===== config.mk =====
export PLATFORM = ihp-sg13g2
export DESIGN_NAME = key_conditioner
export DESIGN_NICKNAME = d
export VERILOG_FILES = /design/src/rtl/key_pkg.sv /design/src/rtl/key_channel.sv /design/src/rtl/key_conditioner.sv
export SDC_FILE = /design/constraint.sdc
export NUM_CORES = 1
export LEC_CHECK = 0
export ABC_AREA = 1
export CAP_MARGIN = 10
export CORE_MARGIN = 24
export CORE_UTILIZATION = 65
export CTS_CLUSTER_DIAMETER = 200
export DETAILED_ROUTE_END_ITERATION = 7
export DONT_BUFFER_PORTS = 1
export GPL_TIMING_DRIVEN = 0
export PLACE_DENSITY = 0.84
export SYNTH_ARGS = -nofsm -noshare
export SYNTH_HDL_FRONTEND = slang
export SYNTH_SLANG_ARGS = --single-unit

===== constraint.sdc =====
create_clock -name clk -period 5.25 [get_ports clk]
set_clock_uncertainty 0.1 [all_clocks]
set_input_delay 1.05 -clock clk [delete_from_list [all_inputs] [get_ports clk]]
set_output_delay 1.05 -clock clk [all_outputs]
set_load 0.01 [all_outputs]

===== src/rtl/key_pkg.sv =====
// Shared definitions for the pushbutton conditioning path: channel states,
// 50 MHz default timing constants and a small width helper.
package key_pkg;

   typedef enum logic [1:0] {
      ST_RELEASED     = 2'd0,
      ST_PRESS_WAIT   = 2'd1,
      ST_HELD         = 2'd2,
      ST_RELEASE_WAIT = 2'd3
   } key_state_e;

   localparam int unsigned DEBOUNCE_20MS       = 1_000_000;
   localparam int unsigned REPEAT_DELAY_500MS  = 25_000_000;
   localparam int unsigned REPEAT_PERIOD_200MS = 10_000_000;

   function automatic int unsigned max_u(input int unsigned a, input int unsigned b);
      return (a > b) ? a : b;
   endfunction

endpackage


===== src/rtl/key_channel.sv =====
// One pushbutton channel: synchronizer, polarity normalization, debounce FSM
// and hold-to-repeat step generation. All outputs are registered.
module key_channel
   import key_pkg::*;
#(
   parameter int unsigned ACTIVE_LOW      = 1,
   parameter int unsigned DEBOUNCE_CYCLES = DEBOUNCE_20MS,
   parameter int unsigned REPEAT_EN       = 1,
   parameter int unsigned REPEAT_DELAY    = REPEAT_DELAY_500MS,
   parameter int unsigned REPEAT_PERIOD   = REPEAT_PERIOD_200MS
) (
   input  logic clk,
   input  logic rst,
   input  logic key_raw,
   output logic key_level,
   output logic key_press,
   output logic key_release,
   output logic key_step
);

   localparam int unsigned CNT_W  = $clog2(DEBOUNCE_CYCLES);
   localparam int unsigned RCNT_W = $clog2(max_u(REPEAT_DELAY, REPEAT_PERIOD));
   localparam logic [CNT_W-1:0]  DB_LAST  = CNT_W'(DEBOUNCE_CYCLES - 1);
   localparam logic [RCNT_W-1:0] RD_LAST  = RCNT_W'(REPEAT_DELAY - 1);
   localparam logic [RCNT_W-1:0] RP_LAST  = RCNT_W'(REPEAT_PERIOD - 1);
   localparam logic              IDLE_LVL = (ACTIVE_LOW != 0);

   logic [1:0]        sync_q;
   logic              p_q;
   key_state_e        state_q, state_d;
   logic [CNT_W-1:0]  cnt_q, cnt_d;
   logic [RCNT_W-1:0] rcnt_q, rcnt_d;
   logic              first_q, first_d;
   logic              level_q, level_d;
   logic              press_q, press_d;
   logic              release_q, release_d;
   logic              step_q, step_d;

   // p_q is the normalized pressed flag; it is registered so p lands two edges
   // after the raw pin is first captured.
   always_ff @(posedge clk) begin
      if (rst) begin
         sync_q <= {2{IDLE_LVL}};
         p_q    <= 1'b0;
      end else begin
         sync_q <= {sync_q[0], key_raw};
         p_q    <= sync_q[1] ^ IDLE_LVL;
      end
   end

   always_comb begin
      state_d   = state_q;
      cnt_d     = cnt_q;
      rcnt_d    = rcnt_q;
      first_d   = first_q;
      level_d   = level_q;
      press_d   = 1'b0;
      release_d = 1'b0;
      step_d    = 1'b0;
      case (state_q)
         ST_RELEASED: begin
            if (p_q) begin
               state_d = ST_PRESS_WAIT;
               cnt_d   = '0;
            end
         end
         ST_PRESS_WAIT: begin
            if (!p_q) begin
               state_d = ST_RELEASED;
            end else if (cnt_q == DB_LAST) begin
               state_d = ST_HELD;
               level_d = 1'b1;
               press_d = 1'b1;
               step_d  = 1'b1;
               rcnt_d  = '0;
               first_d = 1'b1;
            end else begin
               cnt_d = cnt_q + 1'b1;
            end
         end
         ST_HELD: begin
            if (!p_q) begin
               state_d = ST_RELEASE_WAIT;
               cnt_d   = '0;
            end else if (REPEAT_EN != 0) begin
               // first_q selects the initial delay versus the steady period
               if (rcnt_q == (first_q ? RD_LAST : RP_LAST)) begin
                  step_d  = 1'b1;
                  rcnt_d  = '0;
                  first_d = 1'b0;
               end else begin
                  rcnt_d = rcnt_q + 1'b1;
               end
            end
         end
         ST_RELEASE_WAIT: begin
            if (p_q) begin
               state_d = ST_HELD;
               rcnt_d  = '0;
               first_d = 1'b0;
            end else if (cnt_q == DB_LAST) begin
               state_d   = ST_RELEASED;
               level_d   = 1'b0;
               release_d = 1'b1;
            end else begin
               cnt_d = cnt_q + 1'b1;
            end
         end
         default: state_d = ST_RELEASED;
      endcase
   end

   always_ff @(posedge clk) begin
      if (rst) begin
         state_q   <= ST_RELEASED;
         cnt_q     <= '0;
         rcnt_q    <= '0;
         first_q   <= 1'b0;
         level_q   <= 1'b0;
         press_q   <= 1'b0;
         release_q <= 1'b0;
         step_q    <= 1'b0;
      end else begin
         state_q   <= state_d;
         cnt_q     <= cnt_d;
         rcnt_q    <= rcnt_d;
         first_q   <= first_d;
         level_q   <= level_d;
         press_q   <= press_d;
         release_q <= release_d;
         step_q    <= step_d;
      end
   end

   assign key_level   = level_q;
   assign key_press   = press_q;
   assign key_release = release_q;
   assign key_step    = step_q;

endmodule


===== src/rtl/key_conditioner.sv =====
// Board pushbutton conditioner: N_KEYS independent debounced channels producing
// level, press, release and auto-repeat step pulses.
module key_conditioner
   import key_pkg::*;
#(
   parameter int unsigned N_KEYS          = 4,
   parameter int unsigned ACTIVE_LOW      = 1,
   parameter int unsigned DEBOUNCE_CYCLES = DEBOUNCE_20MS,
   parameter int unsigned REPEAT_EN       = 1,
   parameter int unsigned REPEAT_DELAY    = REPEAT_DELAY_500MS,
   parameter int unsigned REPEAT_PERIOD   = REPEAT_PERIOD_200MS
) (
   input  logic              clk,
   input  logic              rst,
   input  logic [N_KEYS-1:0] key_raw,
   output logic [N_KEYS-1:0] key_level,
   output logic [N_KEYS-1:0] key_press,
   output logic [N_KEYS-1:0] key_release,
   output logic [N_KEYS-1:0] key_step
);

   generate
      for (genvar gi = 0; gi < int'(N_KEYS); gi++) begin : g_chan
         key_channel #(
            .ACTIVE_LOW      (ACTIVE_LOW),
            .DEBOUNCE_CYCLES (DEBOUNCE_CYCLES),
            .REPEAT_EN       (REPEAT_EN),
            .REPEAT_DELAY    (REPEAT_DELAY),
            .REPEAT_PERIOD   (REPEAT_PERIOD)
         ) u_chan (
            .clk         (clk),
            .rst         (rst),
            .key_raw     (key_raw[gi]),
            .key_level   (key_level[gi]),
            .key_press   (key_press[gi]),
            .key_release (key_release[gi]),
            .key_step    (key_step[gi])
         );
      end
   endgenerate

endmodule

After elaboration in Yosys (flattened, before gate mapping)
Index checks and enable logic that the tools add are counted.

Register bits: 220. Input port bits: 6. Output and inout port bits: 16. Logic and storage cells: 300.

$add $sub $neg: 8. Eq/ne operators: 64. Muxes and demuxes: 136. Bitwise operators: 12. Reductions and logical operators: 40.

Operators with widths (number): $mux W25 (24); $mux W20 (20); $pmux W20 S4 (4); $pmux W25 S3 (4); $add A25 B1 Y25 const B (4); $eq A25 B25 Y1 (4); $add A20 B1 Y20 const B (4); $eq A20 B20 Y1 const B (4); $ne A2 B1 Y1 const B (28); $mux W2 (24); $mux W1 (44); $reduce_and A5 Y1 (8); $pmux W2 S4 (4); $reduce_and A4 Y1 (8); $reduce_and A6 Y1 (4); $eq A2 B2 Y1 const B (8); $ne A2 B2 Y1 const B (8); $pmux W1 S2 (8); $ne A3 B1 Y1 const B (4); $ne A3 B3 Y1 const B (4); $not A1 Y1 (12); $pmux W1 S3 (4); $reduce_bool A3 Y1 (4); $reduce_or A3 Y1 (4); 4 further kinds (16).

Logic depth before layout (Yosys ltp)
Gate-level depths: netlist of the first run.

Depth after elaboration: 5. Depth in mapped cells: 18. Mapped depth without buffers: 17.

Modules after synthesis
A second synthesis of the first run with hierarchy kept.

Cells, all modules: 1407. Area total of the unflattened synthesis: 20711.3 µm².

By module, submodules not included: key_channel (g_chan[0].u_chan ...) (instances 2, cells an instance 348, area an instance 5089.4 µm², sequential area each 2694.4 µm²); key_channel (g_chan[2].u_chan) (instances 1, cells an instance 368, area an instance 5376.0 µm², sequential area each 2694.4 µm²); key_channel (g_chan[3].u_chan) (instances 1, cells an instance 343, area an instance 5156.5 µm², sequential area each 2694.4 µm²).

Worst setup path after synthesis of the first run
Ideal clock, no wire load.

Kind: input to register. Start point: input rst. End point: register g_chan[3].u_chan.rcnt_q[0]. Library setup time: 0.120 ns. Arrival: 1.748 ns. Required time: 5.030 ns. Slack: 3.281 ns. Cell stages on the path: 6. Buffers on the path: 3. Cells stage by stage: buf_1 -> inv_1 -> buf_1 -> buf_1 -> o21ai_1 -> nor2_1.

RTL lines: start: declaration (RTL line key_conditioner.sv:14) `input logic rst,`; end signal: assignment (RTL line key_channel.sv:126) `rcnt_q <= rcnt_d;`; end: declaration (RTL line key_channel.sv:32) `logic [RCNT_W-1:0] rcnt_q, rcnt_d;`.

Final worst setup path of the first run
Start point: input rst. End point: register g_chan[2].u_chan.sync_q[1].

RTL lines: end signal: assignment (RTL line key_channel.sv:43) `sync_q <= {2{IDLE_LVL}};`; end signal: assignment (RTL line key_channel.sv:46) `sync_q <= {sync_q[0], key_raw};`; end: declaration (RTL line key_channel.sv:28) `logic [1:0] sync_q;`.

No word-level cell between the ends.

==> qor.yml, run 1 <==
dpl.hpwl_um: 24270
synth_cells: 1355
firstDrtPassIters: 5
taps: 0
synth_comb_area_leader: "simple AND/OR/NAND/NOR gates"
via_per_inst: 5.631
synth.top_cell.area_share: 0.5359
reg2reg_slack_ns: 3.09
grt_pass1_vias: 9083
synthMuxAreaShare: 0
min_from: "g_chan[1].u_chan.sync_q[1]$_SDFF_PP1_"
synth_top_cell_by_area: "dfrbpq_1"
worstMarginPinSlew_ns: 0.3644
p_per_area_mw_per_mm2: 155.7
grt_usage: 0.08335
ys_seq_area_frac: 0.5359
cts_sinks: 220
fin_tns_setup_ns: 0
wl_per_cell_um: 19.49
overflow: 0
die_x_um: 223.9
drc_errors: 0
ys_ff_latch: 220
root_buffer: "buf_8"
final_cell_count_no_fill: 1630
ios: 22
synth-compound-area-share: 0.05503
worstSetupStartpointType: "input port"
r2r_cells: 15
die_area_mm2: 0.05013
cts-buffers-inserted: 33
worstPathArrival_ns: 2.68
yosys-top-cells-area: "dfrbpq_1, nor2_1, nor3_1"
relSlewSlack: 0.8547
power.total_mw: 3.621
drt-initial-drc-count: 463
fillers: 1287
antenna_found_initial: 0
grt_max_degree: 9
initial_core_util: 0.6730
worstSetupPathType: "in2reg"
crit_fanout: 8
vias: 9179
synth-simple-area-share: 0.3320
clk_path_buf_depth: 3
synth_cell_types: 31
ant_nets: 0
routed_wl_um: 31770
leakagePower_nw: 518.8
min_path_type: "reg2reg"
gp_congestion: 0.4827
h-tree-depth: 2
hold_buffers: 0
period_needed_ns: 2.631
clk_latency_ns: 0.30
cts_resized: 0
syn_area_mm2: 0.02011
peakVddDrop_mv: 6.066
drive_gt1_frac: 0.05583
core_area_mm2: 0.02988
cts_tree: "built"
whs_ns: 0.1298
drv_fanout: 0
finalSetupViolCount: 0
hold_depth: 1
ys_warn_count: 1
max_freq_mhz: 380.1
nets: 1637
r2r-end: "g_chan[1].u_chan.rcnt_q[22]$_SDFFE_PP0P_"
crit_required_ns: 5.30
post-place-cells: 1596
io_buffer_count: 0
cts_setup_buffers: 0
synth_xor_area_frac: 0.005774
syn2layout_area_growth_pct: 15.65
rr_startpoint: "g_chan[1].u_chan.state_q[0]$_SDFFE_PP0P_"
hold_viol_final: 0
die_height_um: 223.9
path_clk_slew_ns: 0.03
cp-end-kind: "flip-flop"
max_cap_violations: 0
status: "completed"
finalCritPeriodShare: 0.5012
n_antenna_cell: 0
rsz0062_at_grt: "no"
synth_area_per_cell_um2: 14.84
rows: 45
drv_slew: 0
grt_pass1_wl_um: 52660
hold_end: "g_chan[1].u_chan.p_q$_SDFF_PP0_"
[worst max path at each step]
stage,from,to,slack (ns),depth (start not counted)
after floorplan,rst,g_chan[3].u_chan.rcnt_q[0]$_SDFFE_PP0P_,3.28,6
after global placement,rst,g_chan[2].u_chan.sync_q[1]$_SDFF_PP1_,2.58,5
after detailed placement,rst,g_chan[2].u_chan.sync_q[1]$_SDFF_PP1_,2.29,8
after CTS,rst,g_chan[2].u_chan.sync_q[1]$_SDFF_PP1_,2.61,8
after global routing,rst,g_chan[2].u_chan.rcnt_q[3]$_SDFFE_PP0P_,2.44,9
final,rst,g_chan[2].u_chan.sync_q[1]$_SDFF_PP1_,2.62,8
[synth_stat cells, drive strengths merged]
cell    count
a21oi      61
nor2      258
inv       188
a21o        6
and4        1
or3         1
nor3      168
dfrbpq    220
nor2b      40
tiehi       1
nand3      61
and3        8
xnor2       4
nand2     136
a221oi     11
buf        53
nor4       25
o21ai      35
nand3b      6
nand4      37
and2        7
xor2        4
nand2b     24
[cell type report]
cell class                      instances  area (µm²)  area share
Buffer                                 53       397.4     0.01708
Clock buffer                           33        1388     0.05968
Tie cell                              220        1597     0.06865
Sequential cell                       220       10780      0.4634
Clock inverter                          1       10.89   0.0004681
Inverter                              188        1029     0.04423
Timing Repair Buffer                   22       159.7    0.006865
Multi-Input combinational cell        893        7900      0.3397
[where the power goes]
group,switching (mW),internal (mW),total (mW)
Clock,0.453,0.842,1.29
Combinational,0.0465,0.00827,0.0549
Sequential,0.00179,2.27,2.27
[metrics by stage]
stage,setup slack [ns],util,cell area (µm²)
floorplan,3.281,-,21700
global placement,2.575,0.7262,21700
detailed placement,2.291,0.7315,21860
CTS,2.608,0.7783,23260
global route,2.442,0.7783,23260
finish,2.619,0.7783,23260
[critical path: stages]
cell and delay (ns):
buf_1 0.09, buf_1 0.20, inv_1 0.30, buf_1 0.22
buf_1 0.27, buf_1 0.17, buf_1 0.21, nand2b_1 0.15
[registers in the layout (all words and copies together), names as in the netlist]
register / count
g_chan.u_chan.rcnt_q: 100
g_chan.u_chan.cnt_q: 80
g_chan.u_chan.state_q: 8
g_chan.u_chan.sync_q: 8
g_chan.u_chan.first_q: 4
g_chan.u_chan.key_level: 4
g_chan.u_chan.key_press: 4
g_chan.u_chan.key_release: 4
g_chan.u_chan.key_step: 4
g_chan.u_chan.p_q: 4
[per-layer routing]
metal | vias to the layer above | global-route usage | wire length [µm]
Metal5 | - | 0 | 23
Metal4 | 4 | 0.002758 | 1406
Metal3 | 261 | 0.1255 | 12970
Metal2 | 3986 | 0.2151 | 17370
Metal1 | 4928 | - | -
[cells by family (layout without fill, tap and decap cells)]
kind of cell,Yosys count,after routing
AO/OA/AOI/OAI,113,113
other,1,220
XOR/XNOR,8,8
AND/OR/NAND/NOR,772,772
flip-flops,220,220
buffers and inverters,241,297
[layout by cell type (no fill, tap or decap), types with 8 or more instances in the layout]
master / Yosys / routed
inv_1: 185 / 185
buf_16: 0 / 28
nor4_1: 22 / 22
o21ai_1: 35 / 35
dfrbpq_1: 220 / 220
a221oi_1: 11 / 11
nand2_1: 121 / 121
nand4_1: 37 / 37
nand2b_1: 23 / 23
nand2_2: 15 / 15
and3_1: 8 / 8
nor2b_1: 36 / 36
a21oi_1: 61 / 61
nand3_1: 61 / 61
buf_1: 46 / 68
nor3_1: 162 / 162
nor2_2: 18 / 18
nor2_1: 240 / 240
tiehi: 1 / 220
Note: power is estimated with default switching activity, not from simulation.
==> inputs of run 2 (changes only) <==
Settings changed: CORE_UTILIZATION 65 to 62, PLACE_DENSITY 0.84 to 0.81.
Clock period 5.25 ns to 2.7 ns, I/O delays scaled along.
==> run 2 against run 1 <==
Routed wire length decreased by 2.1%. Via count decreased by 1.8%. Global-route usage decreased by 0.22 points. Sequential cell count unchanged. Sequential share of layout area unchanged. First-iteration DRC count decreased by 5.2%. Largest cell class unchanged. Setup slack got worse by 2.1 ns.
==> qor.yml, run 2 (synthesized netlist as in run 1, its figures left out) <==
status: "completed"
post-route-util: 0.7431  # -0.03519
power.total_mw: 7.047  # +95%
min_path_type: "reg2reg"
core_area_mm2: 0.03130  # +4.7%
cp-end-kind: "flip-flop"
whs_ns: 0.1342  # +0.004434 ns
fin_tns_setup_ns: 0  # unchanged
worstMarginPinSlew_ns: 0.3455  # -0.01891 ns
grt_pass1_vias: 8904  # -2.0%
antenna_found_initial: 0  # unchanged
most-common-layout-cells: "nor2_1, dfrbpq_1, tiehi, inv_1, nor3_1"
min_from: "g_chan[3].u_chan.sync_q[1]$_SDFF_PP1_"
path_clk_slew_ns: 0.03  # about the same
max_freq_mhz: 467.7
ant_nets: 0  # unchanged
vias: 9013  # -1.8%
overflow: 0  # unchanged
post-place-cells: 1596  # unchanged
slowest_stage: "dfrbpq_1"
taps: 0  # unchanged
grt_usage: 0.08119  # -0.002160
critical_path_buf_inv_count: 6  # -1
hold_end: "g_chan[3].u_chan.p_q$_SDFF_PP0_"
period_needed_ns: 2.138
r2r-end: "g_chan[1].u_chan.rcnt_q[18]$_SDFFE_PP0P_"
crit_top_cell: "buf_1"
drc_errors: 0  # unchanged
clk_path_buf_depth: 3  # unchanged
cp_top_family: "simple AND/OR/NAND/NOR gates"
grt_max_degree: 9  # unchanged
drv_slew: 0  # unchanged
hold_viol_final: 0  # unchanged
die_height_um: 228.1  # +1.9%
dpl.hpwl_um: 23730  # -2.2%
n_antenna_cell: 0  # unchanged
p_per_area_mw_per_mm2: 303.0  # +95%
die_area_mm2: 0.05203  # +3.8%
nets: 1637  # unchanged
hold_buffers: 0  # unchanged
finalCritPeriodShare: 0.7919
h-tree-depth: 2  # unchanged
top_register: "g_chan.u_chan.rcnt_q"
r2r_cells: 14  # -1
clk_latency_ns: 0.30  # about the same
io_buffer_count: 0  # unchanged
rows: 46  # +2.2%
cts_setup_buffers: 0  # unchanged
largest_register_ffs: 100  # unchanged
wl_per_cell_um: 19.07  # -2.1%
drv_fanout: 0  # unchanged
rsz0062_at_grt: "no"
hold_depth: 1  # unchanged
peakVddDrop_mv: 4.261  # -30%
worstSetupPathType: "reg2reg"
worstPathArrival_ns: 2.21  # -0.47 ns
cts_sinks: 220  # unchanged
drt-initial-drc-count: 439  # -5.2%
leakagePower_nw: 603.9  # +16%
gp_congestion: 0.4940  # +2.3%
routed_wl_um: 31090  # -2.1%
slowest_delay_ns: 0.22  # -0.08 ns
finalSetupViolCount: 0  # unchanged
drive_gt1_frac: 0.05583  # unchanged
crit_required_ns: 2.77  # -2.53 ns
die_x_um: 228.1  # +1.9%
max_cap_violations: 0  # unchanged
grt_pass1_wl_um: 52150  # -0.97%
reg2reg_slack_ns: 0.56  # -2.53 ns
crit_fanout: 8  # unchanged
worstSetupStartpointType: "flip-flop"
final_common_cell: "nor2_1"
final_cell_count_no_fill: 1630  # unchanged
relSlewSlack: 0.8622  # +0.007540
syn2layout_area_growth_pct: 15.65  # unchanged
firstDrtPassIters: 5  # unchanged
biggestRegsByFlops: "g_chan.u_chan.rcnt_q: 100 flops, g_chan.u_chan.cnt_q: 80 flops"
rr_startpoint: "g_chan[1].u_chan.cnt_q[0]$_SDFFE_PP0P_"
via_per_inst: 5.529  # -1.8%
cts-buffers-inserted: 33  # unchanged
root_buffer: "buf_8"
initial_core_util: 0.6426  # -0.03043
cts_tree: "built"
ios: 22  # unchanged
cp_cell_sequence: "nand3_1 -> nor2_2 -> nand3_1 -> buf_2 -> nand2b_2 -> nand2_2 -> inv_2 -> buf_1 -> buf_1 -> a21o_1 -> nand2_1 -> buf_1 -> buf_1 -> nor3_1"
cts_resized: 0  # unchanged
-- run 2: cell counts in the layout (fill, tap and decap cells not counted) --
No cell type changed its count.
-- run 2: worst max path at each step --
stage,end,startpoint,depth (start not counted)
3_5_place_dp,g_chan[2].u_chan.rcnt_q[3]$_SDFFE_PP0P_,rst,9
3_3_place_gp,g_chan[2].u_chan.rcnt_q[3]$_SDFFE_PP0P_,rst,6
5_1_grt,g_chan[1].u_chan.rcnt_q[18]$_SDFFE_PP0P_,g_chan[1].u_chan.cnt_q[0]$_SDFFE_PP0P_,14
6_report,g_chan[1].u_chan.rcnt_q[18]$_SDFFE_PP0P_,g_chan[1].u_chan.cnt_q[0]$_SDFFE_PP0P_,14
4_1_cts,g_chan[3].u_chan.rcnt_q[0]$_SDFFE_PP0P_,rst,9
2_1_floorplan,g_chan[1].u_chan.cnt_q[18]$_SDFFE_PP0P_,g_chan[1].u_chan.cnt_q[0]$_SDFFE_PP0P_,11
-- run 2: where the power goes --
group | total (mW) | internal (mW) | switching (mW)
registers | 4.42 | 4.41 | 0.00344
logic | 0.105 | 0.0161 | 0.0889
clock network | 2.52 | 1.64 | 0.887
total | 7.05 | 6.07 | 0.980
-- run 2: per-layer routing --
metal,part of all wire,GRT usage,routed length [µm]
Metal2,0.55,0.2077,17050
Metal5,0.0018,0,55
Metal3,0.41,0.1234,12720
Metal4,0.041,0.002705,1269
-- run 2: per-stage QoR --
stage               setup WS (ns)  cell area (µm²)
floorplan                   1.029            21700
global placement           0.5373            21700
global route               0.3375            23260
detailed placement         0.1783            21860
CTS                        0.4968            23260
finish                     0.5619            23260
-- run 2: cell type report --
class                   instances  area, µm²
fillers                      1405       8040
plain buffers                  53      397.4
clock inverters                 1      10.89
multi-input cells             893       7900
flip-flops and latches        220      10780
repair buffers                 22      159.7
inverters                     188       1029
tie cells                     220       1597
clock buffers                  33       1388
==> inputs of run 3 (changes only) <==
Clock period 2.7 ns to 2 ns, I/O delays scaled along.
==> run 3 against run 2 <==
Combinational power is 42% higher. Setup slack worse by 0.52 ns. Critical path depth rose by 3.
==> qor.yml, run 3 (synthesized netlist as in run 1, its figures left out) <==
finalSetupViolCount: 0  # unchanged
clk_path_buf_depth: 3  # unchanged
cts-buffers-inserted: 33  # unchanged
min_path_type: "in2reg"
n_antenna_cell: 0  # unchanged
drv_slew: 0  # unchanged
root_buffer: "buf_8"
top_register: "g_chan.u_chan.rcnt_q"
min_from: "key_raw[3]"
final_common_cell: "nor2_1"
worstMarginPinSlew_ns: 0.3591  # +0.01353 ns
cp-end-kind: "flip-flop"
dpl-instance-area_mm2: 0.02186  # unchanged
nets: 1693  # +3.4%
worstPathArrival_ns: 2.03  # -0.18 ns
multi_input_area_mm2: 0.008014  # +1.4%
routed_wl_um: 32210  # +3.6%
hold_end: "g_chan[3].u_chan.sync_q[0]$_SDFF_PP1_"
most-common-layout-cells: "nor2_1, tiehi, dfrbpq_1, inv_1, nor3_1"
rr_startpoint: "g_chan[1].u_chan.state_q[0]$_SDFFE_PP0P_"
worstSetupPathType: "reg2reg"
h-tree-depth: 2  # unchanged
antenna_found_initial: 0  # unchanged
gp_congestion: 0.4940  # unchanged
crit_fanout: 6  # -2
fillers: 1348  # -4.1%
power.total_mw: 9.527  # +35%
ios: 22  # unchanged
clk_latency_ns: 0.30  # about the same
dpl.hpwl_um: 23730  # unchanged
io_buffer_count: 0  # unchanged
status: "completed"
leakagePower_nw: 577.8  # -4.3%
syn2layout_area_growth_pct: 18.81
peakVddDrop_mv: 7.951  # +87%
grt_max_degree: 9  # unchanged
max_freq_mhz: 510.3  # +9.1%
hold_depth: 1  # unchanged
wl_per_cell_um: 19.11  # +0.16%
cts_sinks: 220  # unchanged
cts_tree: "built"
drt-initial-drc-count: 526  # +20%
die_height_um: 228.1  # unchanged
crit_required_ns: 2.07  # -0.70 ns
die_x_um: 228.1  # unchanged
reg2reg_slack_ns: 0.04  # -0.52 ns
taps: 0  # unchanged
hold_buffers: 0  # unchanged
via_per_inst: 5.522  # -0.14%
firstDrtPassIters: 4  # -1
regArea_mm2: 0.01079  # about the same
r2r-end: "g_chan[1].u_chan.rcnt_q[24]$_SDFFE_PP0P_"
max_cap_violations: 0  # unchanged
drc_errors: 0  # unchanged
period_needed_ns: 1.960  # -0.1784 ns
ant_nets: 0  # unchanged
drv_fanout: 0  # unchanged
relSlewSlack: 0.8568  # -0.005395
rows: 46  # unchanged
worstSetupStartpointType: "flip-flop"
die_area_mm2: 0.05203  # unchanged
design_area_mm2: 0.02389  # +2.7%
grt_pass1_wl_um: 52260  # +0.22%
path_clk_slew_ns: 0.03  # about the same
overflow: 0  # unchanged
vias: 9310  # +3.3%
finalCritPeriodShare: 0.9798  # +0.1879
hold_viol_final: 0  # unchanged
p_per_area_mw_per_mm2: 398.7  # +32%
grt_usage: 0.08138  # +0.0001866
biggestRegsByFlops: "g_chan.u_chan.rcnt_q: 100 flops, g_chan.u_chan.cnt_q: 80 flops"
core_area_mm2: 0.03130  # unchanged
r2r_cells: 17  # +3
drive_gt1_frac: 0.08304  # +0.02721
largest_register_ffs: 100  # unchanged
rsz0062_at_grt: "yes"
grt_pass1_vias: 8907  # +0.034%
initial_core_util: 0.6426  # unchanged
run 3: cell types whose count changed in the layout (fill, tap and decap cells not counted), moves of 7 or more:
cell,change
buf_1,+41
buf_4,+7
nor2_1,-7
nor2_2,+7
run 3: layout make-up:
cell class	count	share of cell area
Buffer	53	0.01792
Clock buffer	33	0.05809
Clock inverter	1	0.0004556
Inverter	188	0.04351
Multi-Input combinational cell	893	0.3354
Sequential cell	220	0.4514
Tie cell	220	0.06682
Timing Repair Buffer	78	0.02635
run 3: how the worst max path moves through the flow:
stage | from | to | slack [ns] | cells after the start
floorplan | g_chan[1].u_chan.cnt_q[0]$_SDFFE_PP0P_ | g_chan[1].u_chan.cnt_q[18]$_SDFFE_PP0P_ | 0.33 | 11
global placement | rst | g_chan[2].u_chan.rcnt_q[3]$_SDFFE_PP0P_ | -0.02 | 6
detailed placement | rst | g_chan[2].u_chan.rcnt_q[3]$_SDFFE_PP0P_ | -0.38 | 9
CTS | g_chan[1].u_chan.cnt_q[0]$_SDFFE_PP0P_ | g_chan[1].u_chan.rcnt_q[24]$_SDFFE_PP0P_ | 0.001 | 16
global route | g_chan[1].u_chan.state_q[0]$_SDFFE_PP0P_ | g_chan[1].u_chan.rcnt_q[24]$_SDFFE_PP0P_ | -0.11 | 16
finish | g_chan[1].u_chan.state_q[0]$_SDFFE_PP0P_ | g_chan[1].u_chan.rcnt_q[24]$_SDFFE_PP0P_ | 0.04 | 17
run 3: per-stage QoR:
stage          hold slack, ns  setup TNS (ns)  cells  setup WS, ns  utilization
3_5_place_dp           0.1281          -6.189   1596       -0.3817       0.6984
2_1_floorplan          0.1191               0   1574        0.3288            -
3_3_place_gp           0.1252        -0.05640   1574      -0.02267       0.6933
5_1_grt               0.07071         -0.5759   1686       -0.1071       0.7634
4_1_cts               0.07733               0   1630      0.001304       0.7440
6_report              0.09357               0   1686       0.04037       0.7634
run 3: what timing repair did:
item / CTS / global route
setup buffers: 0 / 57
endpoints found under the setup margin: 22 / 80
pin swaps: 1 / 31
resized for setup: 9 / 44
run 3: per-layer routing:
layer / vias up / GRT usage / wire [µm]
Metal4: 0 / 0.002705 / 1235
Metal5: - / 0 / 0
Metal2: 4035 / 0.2086 / 17960
Metal3: 219 / 0.1234 / 13020
Metal1: 5056 / - / -
run 3: report_power, final:
| group | total, mW | switching, mW | internal (mW) |
|---|---|---|---|
| Combinational | 0.149 | 0.122 | 0.0261 |
| Clock | 3.41 | 1.20 | 2.21 |
| Sequential | 5.96 | 0.00483 | 5.96 |
| Total | 9.53 | 1.33 | 8.19 |
run 3: worst max-delay path: stages, from the launching register on:
cell and delay [ns]:
dfrbpq_2 0.18, buf_8 0.07, nand3_1 0.10, nor3_2 0.11
nand3_1 0.09, buf_2 0.11, nand2b_2 0.14, nand2_2 0.09
inv_2 0.06, nor2_2 0.08, nand2_2 0.08, nor3_2 0.14
nand2_2 0.11, nor2_2 0.12, nand3_1 0.09, inv_1 0.05
nor2_1 0.04, nor2_1 0.07
